<file path="config.mk">
export PLATFORM = ihp-sg13g2
export DESIGN_NAME = pc_redirect_ctrl
export DESIGN_NICKNAME = d
export VERILOG_FILES = /design/src/rtl/pc_redirect_ctrl.sv
export SDC_FILE = /design/constraint.sdc
export NUM_CORES = 1
export LEC_CHECK = 0
export ABC_AREA = 1
export BUFFER_PORTS_ARGS = -buffer_cell sg13g2_buf_4
export CORE_AREA = 35 35 200 203
export CTS_BUF_LIST = sg13g2_buf_4 sg13g2_buf_8
export DETAILED_ROUTE_END_ITERATION = 8
export DIE_AREA = 0 0 235 238
export GPL_TIMING_DRIVEN = 0
export PLACE_DENSITY = 0.78
export SKIP_CTS_REPAIR_TIMING = 1
export SLEW_MARGIN = 20
export SYNTH_ARGS = -nofsm -noshare
export SYNTH_HDL_FRONTEND = slang
export SYNTH_SLANG_ARGS = --single-unit
</file>
<file path="constraint.sdc">
create_clock -name clk -period 8.3 [get_ports clk]
set_clock_uncertainty 0.05 [all_clocks]
set_input_delay 2.49 -clock clk [delete_from_list [all_inputs] [get_ports clk]]
set_output_delay 2.49 -clock clk [all_outputs]
set_load 0.05 [all_outputs]
</file>
<file path="src/rtl/pc_redirect_ctrl.sv">
// pc_redirect_ctrl
//   Owns the fetch PC, drives the instruction-memory request handshake and
//   sequences control-flow redirects resolved by the EX-stage branch unit.
//   On a redirect it flushes IF/ID and ID/EX, and it discards the fetch that
//   was already in flight.
//
// Ports
//   clk, rst       clock; synchronous active-high reset
//   stall          hazard freeze: holds PC, drops fetch request, blocks redirect
//   br_valid       EX stage holds a valid instruction
//   branch_type    {auipc, jal, jalr, btype_taken}
//   ex_pc, ex_imm  EX-stage PC and sign-extended immediate
//   rs1_data       forwarded rs1 (jalr base)
//   imem_req/addr  fetch request and address (address = pc_o)
//   imem_ready     memory accepts the request when imem_req & imem_ready
//   pc_o           current fetch PC
//   flush_if/id    kill the IF/ID or ID/EX register contents
//   redirect_o     one-cycle pulse when a redirect is taken
//   misalign_o     (MISALIGN_TRAP_EN only) misaligned redirect target
//
// Build option
//   MISALIGN_TRAP_EN : if defined, a redirect target with target[1:0] != 0
//   is not taken; the pipeline is flushed and misalign_o pulses instead.
//   If undefined, target[1] is honoured as is (compressed-ISA friendly).

module pc_redirect_ctrl #(
  parameter int              XLEN     = 32,
  parameter logic [XLEN-1:0] RESET_PC = '0
) (
  input  logic            clk,
  input  logic            rst,
  input  logic            stall,
  input  logic            br_valid,
  input  logic [3:0]      branch_type,
  input  logic [XLEN-1:0] ex_pc,
  input  logic [XLEN-1:0] ex_imm,
  input  logic [XLEN-1:0] rs1_data,
  output logic            imem_req,
  output logic [XLEN-1:0] imem_addr,
  input  logic            imem_ready,
  output logic [XLEN-1:0] pc_o,
  output logic            flush_if,
  output logic            flush_id,
  output logic            redirect_o
`ifdef MISALIGN_TRAP_EN
  ,
  output logic            misalign_o
`endif
);

  typedef enum logic {RUN, WAIT_ACK} state_t;

  state_t          state_q, state_d;
  logic [XLEN-1:0] pc_q, pc_d;
  logic [XLEN-1:0] tgt_q, tgt_d;
  logic            drop_q, drop_d;
  logic [XLEN-1:0] target;
  logic [XLEN-1:0] jalr_sum;
  logic            take;
  logic            fire;
  logic            bad_align;

  // Redirect target: jalr has priority and clears bit 0; jal and btype share
  // the PC-relative form. All adds wrap modulo 2^XLEN.
  always_comb begin
    jalr_sum = rs1_data + ex_imm;
    if (branch_type[1])
      target = {jalr_sum[XLEN-1:1], 1'b0};
    else
      target = ex_pc + ex_imm;
  end

  always_comb begin
    state_d    = state_q;
    pc_d       = pc_q;
    tgt_d      = tgt_q;
    drop_d     = 1'b0;
    imem_req   = 1'b0;
    flush_if   = 1'b0;
    flush_id   = 1'b0;
    redirect_o = 1'b0;
    take       = 1'b0;
    fire       = 1'b0;
    bad_align  = 1'b0;
`ifdef MISALIGN_TRAP_EN
    misalign_o = 1'b0;
`endif

    case (state_q)
      RUN: begin
        imem_req = ~stall;
        fire     = imem_req & imem_ready;
        // auipc (bit 3) never redirects.
        take     = br_valid & ~stall & (|branch_type[2:0]);
`ifdef MISALIGN_TRAP_EN
        bad_align = take & (|target[1:0]);
`endif
        if (bad_align) begin
          // Trap unit owns the redirect; just kill the wrong-path work.
`ifdef MISALIGN_TRAP_EN
          misalign_o = 1'b1;
`endif
          flush_if = 1'b1;
          flush_id = 1'b1;
          drop_d   = fire;
        end else if (take) begin
          flush_if   = 1'b1;
          flush_id   = 1'b1;
          redirect_o = 1'b1;
          if (imem_ready) begin
            // The fetch accepted this cycle is wrong-path: drop its response.
            pc_d   = target;
            drop_d = 1'b1;
          end else begin
            // A pending request must keep a stable address until accepted.
            tgt_d   = target;
            state_d = WAIT_ACK;
          end
        end else if (fire) begin
          pc_d = pc_q + XLEN'(4);
        end
      end

      WAIT_ACK: begin
        imem_req = 1'b1;
        if (imem_ready) begin
          pc_d    = tgt_q;
          drop_d  = 1'b1;
          state_d = RUN;
        end
      end

      default: state_d = RUN;
    endcase

    // Response to a discarded fetch arrives this cycle.
    if (drop_q)
      flush_if = 1'b1;

    if (rst) begin
      imem_req   = 1'b0;
      flush_if   = 1'b0;
      flush_id   = 1'b0;
      redirect_o = 1'b0;
`ifdef MISALIGN_TRAP_EN
      misalign_o = 1'b0;
`endif
    end
  end

  // State register boundary
  always_ff @(posedge clk) begin
    if (rst) begin
      state_q <= RUN;
      pc_q    <= RESET_PC;
      drop_q  <= 1'b0;
    end else begin
      state_q <= state_d;
      pc_q    <= pc_d;
      drop_q  <= drop_d;
    end
  end

  // Latched redirect target (data, no reset needed)
  always_ff @(posedge clk) begin
    tgt_q <= tgt_d;
  end

  assign pc_o      = pc_q;
  assign imem_addr = pc_q;

endmodule

</file>
==> results.txt <==
- In the synthesized netlist the dominant register cell turns out to be dfrbpq_1.
* Sequential cell area fraction in the yosys report: 0.270
- Setup slack of the most critical reg-to-reg path: 4830 ps
* Cell Chain, Critical Path: buf_4 > buf_1 > buf_1 > buf_1 > buf_1 > a21oi_1 > buf_4
- Number of library cell types mapped by synthesis: 33
- STA puts the critical path data arrival time at between 3000 and 4000 ps.
- The share of total power dissipated in sequential elements is 0.490.
* Number of antenna violations at the first check in global routing: 0
* H-tree depth: 4
- At the pin with the least slew margin, the transition time is 309 ps.
- Start point of the worst min-delay path: tgt_q[3]
- Switching power: 0.287 mW
* Required time reported for the critical path endpoint: 5760 ps
- The root buffer cell chosen for the clock tree is buf_8.
- Setup violations remaining at the end of the flow were counted as 0.
* Initial core utilization: 0.447
- The number of global-route vias before repair was 7,260.
* Fraction of final layout cells sized beyond drive strength 1: 0.215
- In this run the static leakage power is roughly 790 nW.
- Clock Pin Slew Worst Setup and Hold Paths: 30 ps
- Summed over all layers, the global routing overflow is 0.
- The die is between 200 and 250 um tall.
- The final layout contains 1,438 nets.
* Detailed router's first-iteration violation count: 401
* Final wirelength: 32,800 um
* Hold Vio Cnt, Final: 0
- The cell area that synthesis handed to floorplanning was 12,000 um2.
* Switching power share of the total: 0.267
- Top cells by area in the synthesized netlist: dfrbpq_1 (27%), nand2_1 (15%), inv_1 (8.0%)
- Vias after detailed routing: between 7,000 and 8,000
* Violated checks: fanout limit
- Hold endpoint: tgt_q[3]
- The detail route stage leaves a number of antenna-violating nets equal to 0.
* Setup repair after global routing missed its margin: false
- Along the worst hold path, the cell count comes to 2.
- Share of total power in the clock network: 0.231
- Horiz. Die Dim: 235 um
- First-pass GRT wire length: roughly 49,000 um
- Averaged over all synthesized cells, the footprint is 11.4 um2.
* Sinks on the clock net: between 60 and 70
- At the later pin of the worst-skew pair, clock insertion delay measures 230 ps.
- The worst register-to-register path ends at imem_addr[31].
- By count the netlist is led by nand2_1 (244), inv_1 (177), nand3_1 (73), a21oi_1 (69), dfrbpq_1 (66).
- Gate count after technology mapping: 1,051
- Of the available clock period, the critical path in the final layout requires 0.725.
- DRC violations left: 0
- Floorplan core area: 26,800 um2
- Quantity of I/O buffers inserted on ports: between 150 and 200
- The number of slew-limit violations in the final report is 0.
* Count of standard-cell rows: 43
- Combinational share of power: 0.279
- Static timing analysis puts the maximum clock frequency at 166 MHz.
- Headroom to the max-slew limit came out at 0.877.
- The most numerous cell type found on the critical path is buf_1.
- For this design, the slowest cell found on the critical path is buf_1.
- Number of warnings issued by yosys: 1
- Fin crit period: 6020 ps
- Dividing the detail-routed via count by the number of cells gives 5.46.
- The number of max-fanout violations in the final report was 1.
- At the end of routability-driven placement, the weighted congestion stood at 0.535.
* Peak ir drop on the vdd network: between 3 and 4 mV
- The critical path in this run is classified as in -> out.
- Yosys instantiated no cell more often than nand2_1.
- For this run, the slowest stage of the critical path takes about 210 ps.
* Combined global-route utilization of all metal layers: 0.0762
- Inserted tap cell count: 0
- Run status: finished, violations left
* Kind of end point of the critical path: output pin
- Relative to the synthesized area, the layout overhead comes to 30.3%.
- Number of antenna repair diodes: 0
- Largest buffer count on any clock path: 2
- Share of the synthesized area in the top cell type: 0.270
- Setup TNS: 0 ps
- Startpoint Class: input port
- Inserted Clock Buffers: 17
* Number of maximum-capacitance constraint violations: 0
- For the worst flop-to-flop path, the logic depth is 47.
* FF+latch count, synth: 66
* Number of top-level design ports: ~170
- The internal portion of the total power is just under 0.8 mW.
- Per-cell routed wire length: 24.4 um
- Pin count of the biggest net entering global routing: 17
- Overall power of the completed layout: ~1.1 mW
* First-pass iteration count of the detailed router: 4
- The synthesized design spends more area on one cell type than any other, namely dfrbpq_1.
* Total power divided by cell area: about 69 nW/um2
- Half-perimeter wire length after detailed placement: 28,600 um
* Path type of the worst min-delay path: reg -> reg
- In this run the critical register-to-register path is launched from imem_addr[3].
* TritonCTS clock tree: built
- The die covers ~56,000 um2.
- Along the worst path, the maximum fanout reaches 8.
flip-flops by register name, summed over array words and instances, names as in the netlist:
signal	cells
tgt_q	32
drop_q	1
state_q	1
imem_addr	32
kinds of logic (layout without fill, tap and decap cells):
family                 count (synthesis)  count (layout)  synth area share
AND/OR/NAND/NOR                      507             507             0.363
buffers and inverters                252             481             0.137
AO/OA/AOI/OAI                        174             174             0.159
flip-flops                            66              66             0.270
multiplexers                          29              29            0.0441
XOR/XNOR                              22              22            0.0267
other                                  1              66          0.000606
stage by stage:
step                      std cells  setup WS [ps]  utilization  area [um2]  hold slack (ps)
after detailed placement       1314           2300        0.565       15100              250
after global routing           1345           2220        0.583       15600              276
after CTS                      1345           2300        0.583       15600              259
final                          1345           2280        0.583       15600              256
after global placement         1287           2360        0.558       14900              240
after floorplan                1116           2270            -       12400              227
critical path: cells and delay by family:
family | cells | cell delay [ps]
buffers and inverters | 6 | 890
AO/OA/AOI/OAI | 1 | 90
layout by cell type, fill, tap and decap left out, types with 49 or more instances in the layout:
master      n
inv_1     191
dfrbpq_1   66
nand2_2    49
a221oi_1   54
a21oi_1    69
nand2_1   244
nand2b_1   49
buf_1      78
buf_4     174
tiehi      66
nand3_1    73
area by class of cell:
type / count / area [um2]
inverter: 192 / 1080
sequential: 66 / 3230
fill: 1582 / 11200
clock buffer: 17 / 401
tie: 66 / 479
clock inverter: 14 / 76.2
buffer: 60 / 555
multi-input combinational: 732 / 7100
timing repair buffer: 198 / 2680
power groups by stage:
stage	clock (mW)	combinational (mW)	sequential [mW]
after floorplan	0	0.179	0.540
final	0.248	0.299	0.527
after global routing	0.264	0.328	0.532
after CTS	0.251	0.300	0.527
after global placement	0	0.287	0.529
after detailed placement	0	0.299	0.531
how the worst max path moves through the flow:
stage,to,slack [ps],from,cells past startpoint
2_1_floorplan,flush_if,2270,br_valid,6
3_3_place_gp,flush_if,2360,br_valid,8
3_5_place_dp,imem_req,2300,rst,7
4_1_cts,imem_req,2300,rst,7
5_1_grt,imem_req,2220,rst,7
6_report,imem_req,2280,rst,7
metal layers:
layer	up-vias	global-route usage	wire, um	part of all wire
Metal1	3917	-	-	-
Metal4	0	0.00166	1450	0.044
Metal3	191	0.125	14700	0.45
Metal2	3229	0.184	16700	0.51
Metal5	-	0	0	0
Power figures use the tool's default switching activity.
